**config.mk**
```make
export PLATFORM = ihp-sg13g2
export DESIGN_NAME = load_store_unit
export DESIGN_NICKNAME = d
export VERILOG_FILES = /design/src/rtl/load_store_unit.sv
export SDC_FILE = /design/constraint.sdc
export NUM_CORES = 1
export LEC_CHECK = 0
export BUFFER_PORTS_ARGS = -buffer_cell sg13g2_buf_2
export CAP_MARGIN = 10
export CORE_MARGIN = 20
export CORE_UTILIZATION = 47
export DETAILED_ROUTE_END_ITERATION = 12
export PLACE_DENSITY = 0.79
export SYNTH_ARGS = -nofsm -noshare
export SYNTH_HDL_FRONTEND = slang
export SYNTH_SLANG_ARGS = --single-unit
```
**constraint.sdc**
```tcl
create_clock -name clk -period 1 [get_ports clk]
set_input_delay 0.05 -clock clk [delete_from_list [all_inputs] [get_ports clk]]
set_output_delay 0.05 -clock clk [all_outputs]
set_load 0.03 [all_outputs]
```
**src/rtl/load_store_unit.sv**
```systemverilog
// load_store_unit
//   Single-outstanding load/store engine between the ALU/register file and a
//   32-bit byte-addressed data memory with a req/ack handshake.
//   Ports:
//     clk, reset (async, active low)
//     enable, op_valid, op_load, op_size, op_unsigned, op_addr, op_wdata : core op
//     op_ready, stall                                  : core flow control
//     res_valid, res_rdata, res_error                  : completion / write-back
//     mem_req, mem_we, mem_addr, mem_wdata, mem_be     : memory request
//     mem_ack, mem_rdata                               : memory response
//   TIMEOUT: REQ cycles without ack before an error abort (0 = never).
module load_store_unit #(
   parameter int TIMEOUT = 15
) (
   input  logic        clk,
   input  logic        reset,
   input  logic        enable,
   input  logic        op_valid,
   input  logic        op_load,
   input  logic [1:0]  op_size,
   input  logic        op_unsigned,
   input  logic [31:0] op_addr,
   input  logic [31:0] op_wdata,
   output logic        op_ready,
   output logic        stall,
   output logic        res_valid,
   output logic [31:0] res_rdata,
   output logic        res_error,
   output logic        mem_req,
   output logic        mem_we,
   output logic [31:0] mem_addr,
   output logic [31:0] mem_wdata,
   output logic [3:0]  mem_be,
   input  logic        mem_ack,
   input  logic [31:0] mem_rdata
);
   localparam int CW = (TIMEOUT > 0) ? $clog2(TIMEOUT + 1) : 1;
   localparam logic [CW-1:0] TLAST = (TIMEOUT > 0) ? CW'(TIMEOUT - 1) : '0;

   typedef enum logic [1:0] {IDLE, REQ, RESP} state_t;

   state_t        state, state_nxt;
   logic [CW-1:0] tcnt;
   logic          ld_q, uns_q;
   logic [1:0]    size_q, off_q;

   logic          accept, bad_op, timeout_hit;
   logic [3:0]    be_c;
   logic [31:0]   wdata_c, sh, ld_ext;

   assign accept   = (state == IDLE) & op_valid & enable;
   assign op_ready = (state == IDLE);
   assign stall    = accept | (state == REQ);

   // Misaligned or illegal ops complete with an error and never touch memory.
   assign bad_op = (op_size == 2'd3) |
                   ((op_size == 2'd1) & op_addr[0]) |
                   ((op_size == 2'd2) & (op_addr[1:0] != 2'b00));

   // Final unacked cycle of the window; an ack in this same cycle still wins.
   assign timeout_hit = (TIMEOUT > 0) && (tcnt == TLAST);

   // Byte enables and lane-replicated store data for the incoming op.
   always_comb begin
      be_c    = 4'b1111;
      wdata_c = op_wdata;
      case (op_size)
         2'd0: begin
            be_c    = 4'b0001 << op_addr[1:0];
            wdata_c = {4{op_wdata[7:0]}};
         end
         2'd1: begin
            be_c    = op_addr[1] ? 4'b1100 : 4'b0011;
            wdata_c = {2{op_wdata[15:0]}};
         end
         default: ;
      endcase
   end

   // Move the addressed lane down to bit 0, then extend.
   assign sh = mem_rdata >> {off_q, 3'b000};
   always_comb begin
      ld_ext = mem_rdata;
      case (size_q)
         2'd0:    ld_ext = {{24{~uns_q & sh[7]}},  sh[7:0]};
         2'd1:    ld_ext = {{16{~uns_q & sh[15]}}, sh[15:0]};
         default: ;
      endcase
   end

   always_comb begin
      state_nxt = state;
      case (state)
         IDLE:    if (accept) state_nxt = bad_op ? RESP : REQ;
         REQ:     if (mem_ack || timeout_hit) state_nxt = RESP;
         RESP:    state_nxt = IDLE;
         default: state_nxt = IDLE;
      endcase
   end

   always_ff @(posedge clk or negedge reset) begin
      if (!reset) state <= IDLE;
      else        state <= state_nxt;
   end

   always_ff @(posedge clk or negedge reset) begin
      if (!reset) begin
         mem_req   <= 1'b0;
         mem_we    <= 1'b0;
         mem_addr  <= '0;
         mem_wdata <= '0;
         mem_be    <= '0;
         res_valid <= 1'b0;
         res_rdata <= '0;
         res_error <= 1'b0;
         tcnt      <= '0;
         ld_q      <= 1'b0;
         uns_q     <= 1'b0;
         size_q    <= '0;
         off_q     <= '0;
      end else begin
         res_valid <= 1'b0;
         case (state)
            IDLE: if (accept) begin
               ld_q   <= op_load;
               uns_q  <= op_unsigned;
               size_q <= op_size;
               off_q  <= op_addr[1:0];
               tcnt   <= '0;
               if (bad_op) begin
                  res_valid <= 1'b1;
                  res_error <= 1'b1;
                  res_rdata <= '0;
               end else begin
                  mem_req   <= 1'b1;
                  mem_we    <= ~op_load;
                  mem_addr  <= {op_addr[31:2], 2'b00};
                  mem_be    <= be_c;
                  mem_wdata <= wdata_c;
               end
            end
            REQ: begin
               if (mem_ack) begin
                  mem_req   <= 1'b0;
                  res_valid <= 1'b1;
                  res_error <= 1'b0;
                  if (ld_q) res_rdata <= ld_ext;
               end else if (timeout_hit) begin
                  mem_req   <= 1'b0;
                  res_valid <= 1'b1;
                  res_error <= 1'b1;
                  res_rdata <= '0;
               end else begin
                  tcnt <= tcnt + CW'(1);
               end
            end
            RESP:    res_error <= 1'b0;
            default: ;
         endcase
      end
   end

endmodule

```
# Word level (Yosys, flattened, before mapping)
# Cells that the tools add are included.
# totals
regBits	114
in_bits	105
out_inout_bits	106
# op_classes
shift	2
muxes	33
n_reduce_logical	14
eq_ne	15
n_bitwise	12
n_addsub	1
# op_table
operator	count
$pmux 32 s2	3
$mux 32	5
$shr 32x5->16	1
$mux 4	4
$pmux 4 s2	2
$mux 1	12
$reduce_and 4->1	3
$and 1x1->1	6
$eq 2x1->1 const B	3
$eq 2x2->1 const B	3
$logic_not 2->1	3
$mux 2	3
$ne 2x1->1 const B	3
$ne 2x2->1 const B	3
$ne 3x3->1 const B	2
$reduce_and 5->1	1
$add 4x1->4 const B	1
$eq 4x4->1 const B	1
$pmux 1 s2	2
$pmux 2 s2	1
$reduce_and 2->1	2
$reduce_bool 2->1	2
$shl 1x2->4 const A	1
$not 1->1	3
other kinds (5)	7

# Logic depth before layout (Yosys ltp)
# Gate-level depths: netlist of the first run.
# logic_depth
word_depth	7
depth_mapped	8

# Worst setup path after synthesis of the first run
# OpenSTA, ideal clock, no wires.
# synth_path
path_kind	reg2reg
from	register state[0]
to	register mem_addr[10]
path_stages_with_launch	8
required_ps	878
n_path_buf	3
t_arrival_ps	1070
setup_slack_ps	-192
synth_period_minus_slack_ps	1192
path_cell_list	dfrbpq_1 -> buf_8 -> nor2_2 -> nand3_1 -> nor2_1 -> buf_4 -> buf_8 -> mux2_1
# synth_between
elab_chain_len	4
# synth_lines
item	line_no	rtl
start: declaration	42	state_t state, state_nxt;
start signal: assignment	103	else state <= state_nxt;
$logic_not 2->1 *	-	
named net op_ready	24	output logic op_ready,
$and 1x1->1 (2 in series)	51	assign accept = (state == IDLE) & op_valid & enable;
$reduce_and 3->1 (no source line) *	-	
end signal: assignment	137	mem_addr <= {op_addr[31:2], 2'b00};
end: declaration	31	output logic [31:0] mem_addr,
# Mark *: on every way through the listed nets, which the timed path passes. The rest lies on a longest branch.
# A chain may end at the register's enable or synchronous reset.

# Worst setup path in the final report of the first run
# layout_path
from	register off_q[1]
to	register res_rdata[13]
# layout_between
elab_chain_len	6
# layout_lines
item	line_no	rtl
start: declaration	45	logic [1:0] size_q, off_q;
start signal: assignment	128	off_q <= op_addr[1:0];
$shr 32x5->16 *	81	assign sh = mem_rdata >> {off_q, 3'b000};
$and 1x1->1	85	2'd0: ld_ext = {{24{~uns_q & sh[7]}}, sh[7:0]};
$pmux 32 s2 *	84	case (size_q)
$mux 32 *	147	if (ld_q) res_rdata <= ld_ext;
$mux 32 *	143	if (mem_ack) begin
$pmux 32 s2 *	123	case (state)
end signal: assignment	147	
end: declaration	27	output logic [31:0] res_rdata,
# Mark *: on every way between the ends. The rest lies on a longest branch, timed or not. The select of a mux whose other input is x is not followed.

==> flow_results.xml, run 1 <==
<?xml version="1.0" encoding="UTF-8"?>
<metrics>
  <group name="clock_network">
    <metric name="max-clock-path-buffers" unit="">3</metric>
    <metric name="numClockSinks" unit="">114</metric>
    <metric name="clk_pin_slew_worst_paths" unit="ns">0.03</metric>
    <metric name="clock_insertion_delay_at_the_later_pin_of_the_skew_report" unit="ns">0.37</metric>
    <metric name="clock_tree.root_cell" unit="">buf_8</metric>
    <metric name="tritoncts" unit="">done</metric>
    <metric name="cts_inserted_buffers" unit="">49</metric>
    <metric name="h_tree_level_count" unit="">5</metric>
  </group>
  <group name="timing">
    <metric name="hold_ws" unit="ns">0.0355</metric>
    <metric name="drv_fanout" unit="">1</metric>
    <metric name="max_transition_margin" unit="">0.907</metric>
    <metric name="layout_setup_ws" unit="ns">-0.133</metric>
    <metric name="hold_viol_final" unit="">0</metric>
    <metric name="max_slew.worst_pin.slew" unit="ns">0.234</metric>
    <metric name="maxClockFrequency" unit="GHz">0.883</metric>
    <metric name="timing.final.max_slew_violations" unit="">0</metric>
    <metric name="finalSetupViolations" unit="">44</metric>
    <metric name="timing.final.crit_period" unit="ns">1.13</metric>
    <metric name="grt_setup_unrepaired" unit="">yes</metric>
    <metric name="clock-skew-final" unit="ns">0.0104</metric>
    <metric name="final_min_period_over_clock_period" unit="">1.13</metric>
    <metric name="setup-tns-final" unit="ns">-2.71</metric>
  </group>
  <group name="global_route">
    <metric name="track_usage" unit="">0.125</metric>
    <metric name="grt_pass1_vias" unit="">6356</metric>
    <metric name="largest_net_degree_at_the_start_of_global_routing" unit="">17</metric>
    <metric name="grt_first_pass_wirelength" unit="microns">49300</metric>
    <metric name="antenna_found_initial" unit="">0</metric>
    <metric name="gr-total-overflow" unit="">0</metric>
  </group>
  <group name="die">
    <metric name="row_count" unit="">38</metric>
    <metric name="core_area" unit="sq um">21200</metric>
    <metric name="die_h" unit="microns">188</metric>
    <metric name="design.portCount" unit="">211</metric>
    <metric name="die_width" unit="microns">188</metric>
    <metric name="nWellTaps" unit="">0</metric>
    <metric name="area_of_the_die" unit="sq um">35400</metric>
    <metric name="start_util" unit="">0.486</metric>
  </group>
  <group name="worst_setup_path">
    <metric name="worstPathRequired" unit="ns">1.23</metric>
    <metric name="reg2reg_depth" unit="">6</metric>
    <metric name="crit_path_end_kind" unit="">flop</metric>
    <metric name="worstPathArrival" unit="ns">1.36</metric>
    <metric name="cp_slowest_cell" unit="">dfrbpq_2</metric>
    <metric name="worst_r2r_endpoint" unit="">res_rdata[13]</metric>
    <metric name="crit-reg2reg-launch" unit="">off_q[1]</metric>
    <metric name="max_stage_delay" unit="ns">0.21</metric>
    <metric name="worst-setup-path-type" unit="">reg2reg</metric>
    <metric name="critical_path.max_fanout" unit="">7</metric>
    <metric name="worstSetupStartpoint" unit="">off_q[1]</metric>
    <metric name="setup.reg_to_reg.worst_slack" unit="ns">-0.13</metric>
    <metric name="crit_path_start_kind" unit="">flop</metric>
    <metric name="crit_chain" unit="">mux2_2, mux2_1, a21o_1, nand3b_1, buf_4, o21ai_1</metric>
  </group>
  <group name="synth">
    <metric name="yosysWarnings" unit="">1</metric>
    <metric name="syn-instance-count" unit="">554</metric>
    <metric name="yosys_register_bits" unit="">114</metric>
    <metric name="distinct_cells_synth" unit="">32</metric>
    <metric name="ys_seq_area_frac" unit="">0.541</metric>
    <metric name="average_cell_area_after_synthesis" unit="sq um">18.6</metric>
    <metric name="synthesis.area" unit="sq um">10300</metric>
    <metric name="ys.flop_type" unit="">dfrbpq_1</metric>
    <metric name="netlist_top_cells_area" unit="">dfrbpq_1 (54%), mux2_1 (10%), o21ai_1 (6.0%)</metric>
    <metric name="synth_top_cell_area_share" unit="">0.541</metric>
    <metric name="synth_area_leader_cell" unit="">dfrbpq_1</metric>
  </group>
  <group name="drt">
    <metric name="first_pass_iters" unit="">5</metric>
    <metric name="post_drt_wl_per_cell" unit="microns">33.3</metric>
    <metric name="route.detailed.drc" unit="">0</metric>
    <metric name="finalWirelength" unit="microns">34400</metric>
    <metric name="final_ant_viol_nets" unit="">0</metric>
    <metric name="routed-via-count" unit="">6515</metric>
    <metric name="viasPerCell" unit="">6.32</metric>
    <metric name="drt-initial-drc-count" unit="">638</metric>
  </group>
  <group name="layout">
    <metric name="finalInstanceArea" unit="sq um">17100</metric>
    <metric name="layout_utilization" unit="">0.806</metric>
    <metric name="layout_common_cells" unit="">buf_2 (229), dfrbpq_1 (108), dlygate4sd3_1 (102)</metric>
    <metric name="n_antenna_cell" unit="">0</metric>
    <metric name="layoutNonFillerInstCount" unit="">1031</metric>
    <metric name="number_of_nets_at_the_end_of_the_flow" unit="">1124</metric>
    <metric name="area_growth" unit="%">65.7</metric>
    <metric name="drive_above_1_share" unit="">0.371</metric>
    <metric name="final.fill_count" unit="">687</metric>
    <metric name="final_common_cell" unit="">buf_2</metric>
  </group>
  <group name="run_status">
    <metric name="violations" unit="">fanout limit, setup timing</metric>
    <metric name="run_status" unit="">finished, violations left</metric>
  </group>
  <group name="pwr">
    <metric name="irDropWorstVdd" unit="V">0.0141</metric>
    <metric name="report.power.total" unit="mW">19.9</metric>
    <metric name="areal_power_density_over_the_cells" unit="nW/um^2">1160</metric>
    <metric name="power.leakage" unit="nW">470</metric>
  </group>
  <group name="placement">
    <metric name="detailed_place.area" unit="sq um">13000</metric>
    <metric name="rd_place_congestion" unit="">0.593</metric>
    <metric name="detailedPlace.worstSlack" unit="ns">-0.103</metric>
    <metric name="portBuffers" unit="">208</metric>
    <metric name="placedCellCount" unit="">838</metric>
    <metric name="dp.final_hpwl" unit="microns">21600</metric>
  </group>
  <group name="min_path">
    <metric name="timing.hold.worst.start" unit="">op_addr[1]</metric>
    <metric name="timing.hold.worst.class" unit="">in2reg</metric>
    <metric name="whs_endpoint" unit="">off_q[1]</metric>
    <metric name="worstHoldPathCells" unit="">4</metric>
  </group>
  <group name="flow_run">
    <metric name="timing.max_cap.violations" unit="">0</metric>
  </group>
</metrics>
==> how the worst max path moves through the flow <==
| stage | endpoint | slack [ns] |
|---|---|---|
| 2_1_floorplan | mem_addr[10] | -0.17 |
| 3_3_place_gp | res_rdata[23] | -0.06 |
| 3_5_place_dp | res_rdata[10] | -0.10 |
| 4_1_cts | res_rdata[2] | -0.08 |
| 5_1_grt | res_rdata[12] | -0.17 |
| 6_report | res_rdata[13] | -0.13 |
==> critical path: cells and delay by family (launching register included) <==
family	cells	cell delay [ns]
flops	1	0.21
simple gates	1	0.13
compound gates	2	0.24
buf+inv	1	0.13
mux	2	0.29
==> metal layers <==
| layer | vias to the layer above | routed length [microns] | GRT usage |
|---|---|---|---|
| Metal3 | 454 | 11900 | 0.150 |
| Metal2 | 3096 | 18700 | 0.351 |
| Metal4 | 3 | 3810 | 0.0243 |
| Metal1 | 2962 | - | - |
| Metal5 | - | 22 | 0 |
==> synthesized netlist by cell type, types with 2 or more instances <==
cell,count
a21o_1,10
a21oi_1,46
a21oi_2,10
a221oi_1,9
a22oi_1,12
and2_1,4
buf_1,19
buf_2,13
buf_4,5
buf_8,8
dfrbpq_1,114
inv_1,19
mux2_1,59
nand2_1,62
nand2b_1,18
nand3_1,2
nor2_1,22
nor2b_1,12
nor2b_2,3
nor3_1,12
nor4_2,9
o21ai_1,68
or2_1,7
xnor2_1,3
==> logic make-up after synthesis <==
family / count (synthesis) / share of synthesized area
buffers and inverters: 65 / 0.0608
AOI/OAI and AO/OA: 155 / 0.152
muxes: 60 / 0.106
DFF: 114 / 0.541
and+or+nand+nor: 155 / 0.135
other: 1 / 0.000703
xor gates and xnor gates: 4 / 0.00562
==> state kept, by name, indices dropped and copies added (netlist names) <==
register	flops
res_error	1
res_rdata	32
mem_req	1
size_q	2
off_q	2
state	2
mem_wdata	32
mem_addr	30
tcnt	4
res_valid	1
ld_q	1
uns_q	1
mem_be	4
mem_we	1
==> power breakdown <==
part           switching (mW)  internal, mW  total (mW)
registers               0.499          7.76        8.26
clock network            1.89          4.77        6.66
logic                    2.81          2.17        4.98
total                    5.20          14.7        19.9
==> area by class of cell <==
type	count	area (sq um)	share of cell area
Tie cell	2	14.5	0.000848
Sequential cell	114	5600	0.327
Multi-Input combinational cell	374	4250	0.248
Clock inverter	14	76.2	0.00445
Inverter	20	111	0.00647
Timing Repair Buffer	458	5570	0.325
Clock buffer	49	1500	0.0879
==> timing repair <==
action                                 CTS  global route
pin swaps                               26            24
endpoints found under the hold margin   93             4
resized for setup                       45            31
setup buffers                           11            22
setup endpoints to repair               62           105
hold buffers                           100             4
Note: power is estimated with default switching activity, not from simulation.
==> run 2: changes to the inputs <==
--- a/config.mk
+++ b/config.mk
@@ -8,9 +8,10 @@
 export BUFFER_PORTS_ARGS = -buffer_cell sg13g2_buf_2
 export CAP_MARGIN = 10
 export CORE_MARGIN = 20
-export CORE_UTILIZATION = 47
+export CORE_UTILIZATION = 48
+export CTS_BUF_LIST = sg13g2_buf_2
 export DETAILED_ROUTE_END_ITERATION = 12
-export PLACE_DENSITY = 0.79
+export PLACE_DENSITY = 0.8
 export SYNTH_ARGS = -nofsm -noshare
 export SYNTH_HDL_FRONTEND = slang
 export SYNTH_SLANG_ARGS = --single-unit
==> flow_results.xml, run 2 (synthesized netlist as in run 1, its figures left out) <==
<?xml version="1.0" encoding="UTF-8"?>
<metrics>
  <group name="drt">
    <metric name="wl_metal3" unit="microns">11900</metric>
    <metric name="drt-initial-drc-count" unit="">542</metric>
    <metric name="dr.max_layer_used" unit="">Metal5</metric>
    <metric name="route.metal4.wl" unit="microns">3410</metric>
    <metric name="route.detailed.drc" unit="">0</metric>
    <metric name="first_pass_iters" unit="">5</metric>
    <metric name="wl_metal2" unit="microns">18600</metric>
    <metric name="routed-via-count" unit="">6487</metric>
    <metric name="post_drt_wl_per_cell" unit="microns">32.3</metric>
    <metric name="final_ant_viol_nets" unit="">0</metric>
    <metric name="viasPerCell" unit="">6.18</metric>
    <metric name="finalWirelength" unit="microns">33900</metric>
  </group>
  <group name="pwr">
    <metric name="areal_power_density_over_the_cells" unit="nW/um^2">956</metric>
    <metric name="report.power.total" unit="mW">15.7</metric>
    <metric name="p_switching" unit="mW">4.69</metric>
    <metric name="p_seq_frac" unit="">0.522</metric>
    <metric name="clock_power_share" unit="">0.150</metric>
    <metric name="p_int" unit="mW">11.0</metric>
    <metric name="power.leakage" unit="nW">464</metric>
    <metric name="power.combinational.fraction" unit="">0.328</metric>
    <metric name="power.switching_fraction" unit="">0.299</metric>
    <metric name="irDropWorstVdd" unit="V">0.0129</metric>
  </group>
  <group name="min_path">
    <metric name="timing.hold.worst.start" unit="">op_size[1]</metric>
    <metric name="whs_endpoint" unit="">size_q[1]</metric>
    <metric name="timing.hold.worst.class" unit="">in2reg</metric>
    <metric name="worstHoldPathCells" unit="">5</metric>
  </group>
  <group name="timing">
    <metric name="layout_setup_ws" unit="ns">-0.122</metric>
    <metric name="final_min_period_over_clock_period" unit="">1.12</metric>
    <metric name="timing.final.crit_period" unit="ns">1.12</metric>
    <metric name="max_slew.worst_pin.slew" unit="ns">0.275</metric>
    <metric name="grt_setup_unrepaired" unit="">yes</metric>
    <metric name="finalSetupViolations" unit="">75</metric>
    <metric name="drv_fanout" unit="">1</metric>
    <metric name="setup-tns-final" unit="ns">-4.65</metric>
    <metric name="hold_viol_final" unit="">0</metric>
    <metric name="max_transition_margin" unit="">0.890</metric>
    <metric name="timing.final.max_slew_violations" unit="">0</metric>
    <metric name="hold_ws" unit="ns">0.0582</metric>
    <metric name="clock-skew-final" unit="ns">0.0308</metric>
    <metric name="maxClockFrequency" unit="GHz">0.892</metric>
  </group>
  <group name="worst_setup_path">
    <metric name="worst-setup-path-type" unit="">reg2reg</metric>
    <metric name="setup.reg_to_reg.worst_slack" unit="ns">-0.12</metric>
    <metric name="crit-reg2reg-launch" unit="">state[0]</metric>
    <metric name="crit_path_start_kind" unit="">flop</metric>
    <metric name="reg2reg_depth" unit="">6</metric>
    <metric name="worstPathRequired" unit="ns">1.29</metric>
    <metric name="worstPathArrival" unit="ns">1.42</metric>
    <metric name="critical_path.max_fanout" unit="">7</metric>
    <metric name="crit_path_end_kind" unit="">flop</metric>
    <metric name="worst_r2r_endpoint" unit="">res_rdata[11]</metric>
  </group>
  <group name="clock_network">
    <metric name="cts_inserted_buffers" unit="">49</metric>
    <metric name="numClockSinks" unit="">114</metric>
    <metric name="max-clock-path-buffers" unit="">3</metric>
    <metric name="tritoncts" unit="">done</metric>
    <metric name="clock_tree.root_cell" unit="">buf_2</metric>
    <metric name="clk_pin_slew_worst_paths" unit="ns">0.06</metric>
    <metric name="h_tree_level_count" unit="">5</metric>
    <metric name="clock_insertion_delay_at_the_later_pin_of_the_skew_report" unit="ns">0.44</metric>
  </group>
  <group name="global_route">
    <metric name="largest_net_degree_at_the_start_of_global_routing" unit="">17</metric>
    <metric name="antenna_found_initial" unit="">0</metric>
    <metric name="track_usage" unit="">0.125</metric>
    <metric name="grt_pass1_vias" unit="">6283</metric>
    <metric name="gr-total-overflow" unit="">0</metric>
    <metric name="grt_first_pass_wirelength" unit="microns">48000</metric>
  </group>
  <group name="layout">
    <metric name="final_common_cell" unit="">buf_2</metric>
    <metric name="n_antenna_cell" unit="">0</metric>
    <metric name="layout_utilization" unit="">0.782</metric>
    <metric name="registers_with_the_most_flip_flops" unit="">mem_wdata: 32 flops, res_rdata: 32 flops, mem_addr: 30 flops</metric>
    <metric name="multi_input_area" unit="sq um">4300</metric>
    <metric name="drive_above_1_share" unit="">0.381</metric>
    <metric name="layout_common_cells" unit="">buf_2 (277), dlygate4sd3_1 (113), dfrbpq_1 (108)</metric>
    <metric name="final.fill_count" unit="">780</metric>
    <metric name="number_of_nets_at_the_end_of_the_flow" unit="">1143</metric>
    <metric name="area_growth" unit="%">59.1</metric>
    <metric name="sequential_cell_area" unit="sq um">5600</metric>
    <metric name="finalInstanceArea" unit="sq um">16400</metric>
  </group>
  <group name="placement">
    <metric name="rd_place_congestion" unit="">0.535</metric>
    <metric name="portBuffers" unit="">208</metric>
    <metric name="dp.final_hpwl" unit="microns">21100</metric>
    <metric name="detailed_place.area" unit="sq um">13000</metric>
  </group>
  <group name="die">
    <metric name="die_width" unit="microns">187</metric>
    <metric name="die_h" unit="microns">187</metric>
    <metric name="start_util" unit="">0.491</metric>
    <metric name="area_of_the_die" unit="sq um">34900</metric>
    <metric name="row_count" unit="">38</metric>
    <metric name="core_area" unit="sq um">21000</metric>
    <metric name="design.portCount" unit="">211</metric>
    <metric name="nWellTaps" unit="">0</metric>
  </group>
  <group name="run_status">
    <metric name="run_status" unit="">finished, violations left</metric>
    <metric name="violations" unit="">fanout limit, setup timing</metric>
  </group>
  <group name="flow_run">
    <metric name="timing.max_cap.violations" unit="">0</metric>
  </group>
</metrics>
[run 2: changes by cell type in the layout (fill, tap and decap cells not counted), moves of 9 or more]
cell,delta
a21oi_1,-12
dlygate4sd3_1,+11
buf_2,+48
buf_8,-20
buf_16,-20
nand2_2,-9
nand2_1,+9
a21oi_2,+12
[run 2: cell type report]
type,count,share of cell area
inverters,20,0.00762
multi-input cells,374,0.261
clock buffers,49,0.0270
clock inverters,14,0.00464
repair buffers,477,0.358
tie cells,2,0.000883
flip-flops and latches,114,0.340
[run 2: through the flow]
step | worst slack, ns | instances
floorplan | -0.165 | 555
global placement | -0.133 | 838
detailed placement | -0.232 | 838
CTS | -0.0889 | 1032
global route | -0.181 | 1050
finish | -0.122 | 1050
[run 2: worst max-delay path, stage by stage (launching register included)]
cell	delay [ns]
dfrbpq_2	0.23
nor2b_2	0.13
nand3_1	0.14
buf_4	0.13
nor2_2	0.17
a22oi_1	0.10
o21ai_1	0.07
[run 2: what timing repair did]
item	in CTS	in global routing
pin swaps	17	51
endpoints found under the setup margin	76	104
gates resized for setup	36	72
endpoints found under the hold margin	111	2
hold buffers	111	2
setup buffers	21	24
[run 2: power groups by stage]
| stage | registers, mW | logic (mW) | clock network (mW) |
|---|---|---|---|
| after detailed placement | 8.24 | 4.25 | 0 |
| after global routing | 8.27 | 5.46 | 2.60 |
| after CTS | 8.16 | 4.74 | 2.31 |
| after floorplan | 9.15 | 1.48 | 0 |
| final | 8.21 | 5.15 | 2.35 |
| after global placement | 8.20 | 4.16 | 0 |
[run 2: layer usage]
layer / up-vias / track usage
Metal1: 2991 / -
Metal2: 3088 / 0.349
Metal3: 395 / 0.155
Metal4: 13 / 0.0198
Metal5: - / 0
[run 2: worst max path at each step]
| stage | from | to | cells past startpoint | slack, ns |
|---|---|---|---|---|
| final | state[0] | res_rdata[11] | 6 | -0.12 |
| after CTS | off_q[1] | res_rdata[1] | 6 | -0.09 |
| after detailed placement | off_q[1] | res_rdata[10] | 5 | -0.23 |
| after global placement | off_q[1] | res_rdata[14] | 5 | -0.13 |
| after floorplan | state[1] | mem_addr[10] | 7 | -0.17 |
| after global routing | off_q[1] | res_rdata[27] | 7 | -0.18 |
==> run 3: changes to the inputs <==
--- a/config.mk
+++ b/config.mk
@@ -5,6 +5,7 @@
 export SDC_FILE = /design/constraint.sdc
 export NUM_CORES = 1
 export LEC_CHECK = 0
+export ABC_AREA = 1
 export BUFFER_PORTS_ARGS = -buffer_cell sg13g2_buf_2
 export CAP_MARGIN = 10
 export CORE_MARGIN = 20
==> flow_results.xml, run 3 <==
<?xml version="1.0" encoding="UTF-8"?>
<metrics>
  <group name="run_status">
    <metric name="run_status" unit="">finished, violations left</metric>
    <metric name="violations" unit="">fanout limit, setup timing</metric>
  </group>
  <group name="worst_setup_path">
    <metric name="crit-reg2reg-launch" unit="">state[1]</metric>
    <metric name="worst-setup-path-type" unit="">reg2reg</metric>
    <metric name="worstSetupStartpoint" unit="">state[1]</metric>
    <metric name="worstPathRequired" unit="ns">1.27</metric>
    <metric name="crit_path_start_kind" unit="">flop</metric>
    <metric name="crit_path_end_kind" unit="">flop</metric>
    <metric name="critical_path.max_fanout" unit="">7</metric>
    <metric name="worstPathArrival" unit="ns">1.34</metric>
  </group>
  <group name="drt">
    <metric name="wl_metal2" unit="microns">16800</metric>
    <metric name="finalWirelength" unit="microns">31400</metric>
    <metric name="route.detailed.drc" unit="">0</metric>
    <metric name="route.metal4.wl" unit="microns">1500</metric>
    <metric name="first_pass_iters" unit="">4</metric>
    <metric name="routed-via-count" unit="">6298</metric>
    <metric name="drt-initial-drc-count" unit="">391</metric>
    <metric name="viasPerCell" unit="">5.62</metric>
    <metric name="post_drt_wl_per_cell" unit="microns">28.0</metric>
    <metric name="final_ant_viol_nets" unit="">0</metric>
    <metric name="wl_metal3" unit="microns">13100</metric>
  </group>
  <group name="timing">
    <metric name="drv_fanout" unit="">1</metric>
    <metric name="clock-skew-final" unit="ns">0.0282</metric>
    <metric name="max_transition_margin" unit="">0.909</metric>
    <metric name="timing.final.max_slew_violations" unit="">0</metric>
    <metric name="hold_ws" unit="ns">0.0656</metric>
    <metric name="grt_setup_unrepaired" unit="">yes</metric>
    <metric name="maxClockFrequency" unit="GHz">0.935</metric>
    <metric name="max_slew.worst_pin.slew" unit="ns">0.228</metric>
    <metric name="layout_setup_ws" unit="ns">-0.0700</metric>
    <metric name="final_min_period_over_clock_period" unit="">1.07</metric>
    <metric name="finalSetupViolations" unit="">85</metric>
    <metric name="hold_viol_final" unit="">0</metric>
    <metric name="timing.final.crit_period" unit="ns">1.07</metric>
  </group>
  <group name="layout">
    <metric name="area_growth" unit="%">53.7</metric>
    <metric name="drive_above_1_share" unit="">0.383</metric>
    <metric name="layout_common_cells" unit="">buf_2 (279), nand2_1 (158), dfrbpq_1 (110)</metric>
    <metric name="number_of_nets_at_the_end_of_the_flow" unit="">1214</metric>
    <metric name="n_antenna_cell" unit="">0</metric>
    <metric name="registers_with_the_most_flip_flops" unit="">mem_wdata: 32 flops, res_rdata: 32 flops, mem_addr: 30 flops</metric>
    <metric name="final_common_cell" unit="">buf_2</metric>
    <metric name="final.fill_count" unit="">830</metric>
  </group>
  <group name="min_path">
    <metric name="timing.hold.worst.start" unit="">enable</metric>
    <metric name="timing.hold.worst.class" unit="">in2reg</metric>
  </group>
  <group name="clock_network">
    <metric name="h_tree_level_count" unit="">5</metric>
    <metric name="tritoncts" unit="">done</metric>
    <metric name="clock_insertion_delay_at_the_later_pin_of_the_skew_report" unit="ns">0.42</metric>
    <metric name="clk_pin_slew_worst_paths" unit="ns">0.06</metric>
    <metric name="clock_tree.root_cell" unit="">buf_2</metric>
    <metric name="numClockSinks" unit="">114</metric>
    <metric name="max-clock-path-buffers" unit="">3</metric>
    <metric name="cts_inserted_buffers" unit="">49</metric>
  </group>
  <group name="global_route">
    <metric name="antenna_found_initial" unit="">0</metric>
    <metric name="track_usage" unit="">0.116</metric>
    <metric name="grt_first_pass_wirelength" unit="microns">46400</metric>
    <metric name="gr-total-overflow" unit="">0</metric>
    <metric name="grt_pass1_vias" unit="">6363</metric>
    <metric name="largest_net_degree_at_the_start_of_global_routing" unit="">17</metric>
  </group>
  <group name="die">
    <metric name="row_count" unit="">38</metric>
    <metric name="die_width" unit="microns">188</metric>
    <metric name="nWellTaps" unit="">0</metric>
    <metric name="area_of_the_die" unit="sq um">35200</metric>
    <metric name="die_h" unit="microns">188</metric>
    <metric name="core_area" unit="sq um">21200</metric>
    <metric name="start_util" unit="">0.494</metric>
    <metric name="design.portCount" unit="">211</metric>
  </group>
  <group name="pwr">
    <metric name="p_int" unit="mW">10.4</metric>
    <metric name="clock_power_share" unit="">0.158</metric>
    <metric name="report.power.total" unit="mW">14.7</metric>
    <metric name="power.leakage" unit="nW">481</metric>
    <metric name="power.combinational.fraction" unit="">0.299</metric>
    <metric name="power.switching_fraction" unit="">0.288</metric>
    <metric name="p_seq_frac" unit="">0.542</metric>
    <metric name="p_switching" unit="mW">4.22</metric>
    <metric name="areal_power_density_over_the_cells" unit="nW/um^2">913</metric>
    <metric name="irDropWorstVdd" unit="V">0.0256</metric>
  </group>
  <group name="synth">
    <metric name="synth_area_leader_cell" unit="">dfrbpq_1</metric>
    <metric name="average_cell_area_after_synthesis" unit="sq um">16.1</metric>
    <metric name="synth.most_common_cell" unit="">nand2_1</metric>
    <metric name="ys_seq_area_frac" unit="">0.534</metric>
    <metric name="syn-instance-count" unit="">651</metric>
    <metric name="synthesis.area" unit="sq um">10500</metric>
    <metric name="ys.flop_type" unit="">dfrbpq_1</metric>
    <metric name="distinct_cells_synth" unit="">24</metric>
    <metric name="post_synth_most_frequent_cells" unit="">nand2_1 (210), dfrbpq_1 (114), o21ai_1 (58)</metric>
    <metric name="netlist_top_cells_area" unit="">dfrbpq_1 (53%), nand2_1 (15%), mux2_1 (8.9%)</metric>
    <metric name="yosysWarnings" unit="">1</metric>
    <metric name="yosys_register_bits" unit="">114</metric>
    <metric name="synth_top_cell_area_share" unit="">0.534</metric>
  </group>
  <group name="placement">
    <metric name="rd_place_congestion" unit="">0.615</metric>
    <metric name="dp.final_hpwl" unit="microns">20100</metric>
    <metric name="portBuffers" unit="">208</metric>
  </group>
  <group name="flow_run">
    <metric name="timing.max_cap.violations" unit="">0</metric>
  </group>
</metrics>
-- run 3: changes by cell type after synthesis, moves of 16 or more --
cell / change
nand2_1: +148
inv_1: +31
nand3_1: +31
a21oi_1: -23
nand2_2: +21
nand2b_1: -16
-- run 3: area by class of cell --
type	count	area, sq um	share of cell area
Clock buffer	49	445	0.0277
Clock inverter	14	76.2	0.00474
Inverter	55	330	0.0206
Multi-Input combinational cell	446	4450	0.277
Sequential cell	114	5590	0.348
Tie cell	2	14.5	0.000903
Timing Repair Buffer	441	5160	0.321
-- run 3: path summary, 6_finish.rpt --
path                                 end  slack (ns)  cells after the start
setup / recovery            mem_wdata[1]       -0.07                      7
max in group asynchronous  mem_wdata[28]        0.32                      4
hold / removal                 res_error        0.07                      7
setup reg to reg            mem_wdata[1]       -0.07                      7
min in group asynchronous  res_rdata[29]        0.31                      3
hold reg to reg            res_rdata[13]        0.29                      2
-- run 3: timing repair --
action                                 in CTS  in global routing
endpoints found under the hold margin     108                  2
gates cloned                                0                  0
setup endpoints to repair                  79                107
resized for setup                          58                 47
pin swaps                                  32                 33
setup buffers                              16                  8
hold buffers                              101                  1
-- run 3: stage by stage --
step | util | cell area (sq um) | TNS [ns] | instances | setup slack (ns)
global placement | 0.621 | 13100 | -0.818 | 936 | -0.0496
CTS | 0.745 | 15800 | -0.981 | 1116 | -0.0378
global route | 0.759 | 16100 | -9.31 | 1121 | -0.152
detailed placement | 0.621 | 13100 | -1.77 | 936 | -0.0731
finish | 0.759 | 16100 | -2.54 | 1121 | -0.0700
floorplan | - | 10500 | -8.57 | 652 | -0.150
-- run 3: cell families (layout without fill, tap and decap cells) --
| group | count (synthesis) | count (layout) | share of synthesized area |
|---|---|---|---|
| AND/OR/NAND/NOR | 311 | 311 | 0.236 |
| multiplexers | 51 | 51 | 0.0885 |
| AO/OA/AOI/OAI | 83 | 83 | 0.0724 |
| buffers and inverters | 90 | 559 | 0.0663 |
| flip-flops | 114 | 114 | 0.534 |
| XOR/XNOR | 1 | 1 | 0.00139 |
| other | 1 | 2 | 0.000694 |
-- run 3: power groups by stage --
stage / Clock [mW] / Sequential (mW) / Combinational (mW)
2_1_floorplan: 0 / 8.76 / 1.32
4_1_cts: 2.27 / 7.92 / 4.14
3_3_place_gp: 0 / 7.98 / 3.61
6_report: 2.32 / 7.95 / 4.39
3_5_place_dp: 0 / 7.97 / 3.67
5_1_grt: 2.57 / 8.01 / 4.67
-- run 3: routing by layer --
layer,part of all wire,track usage,vias up
Metal5,0.00029,0,-
Metal3,0.42,0.173,269
Metal4,0.048,0.00416,4
Metal2,0.53,0.303,2929
Metal1,-,-,3096
-- run 3: critical path, stage by stage (launching register included) --
cell and delay [ns]:
dfrbpq_2 0.21, nor2_2 0.07, nand2b_2 0.09, inv_1 0.08, nand2_2 0.12, buf_2 0.12
buf_2 0.12, o21ai_1 0.12
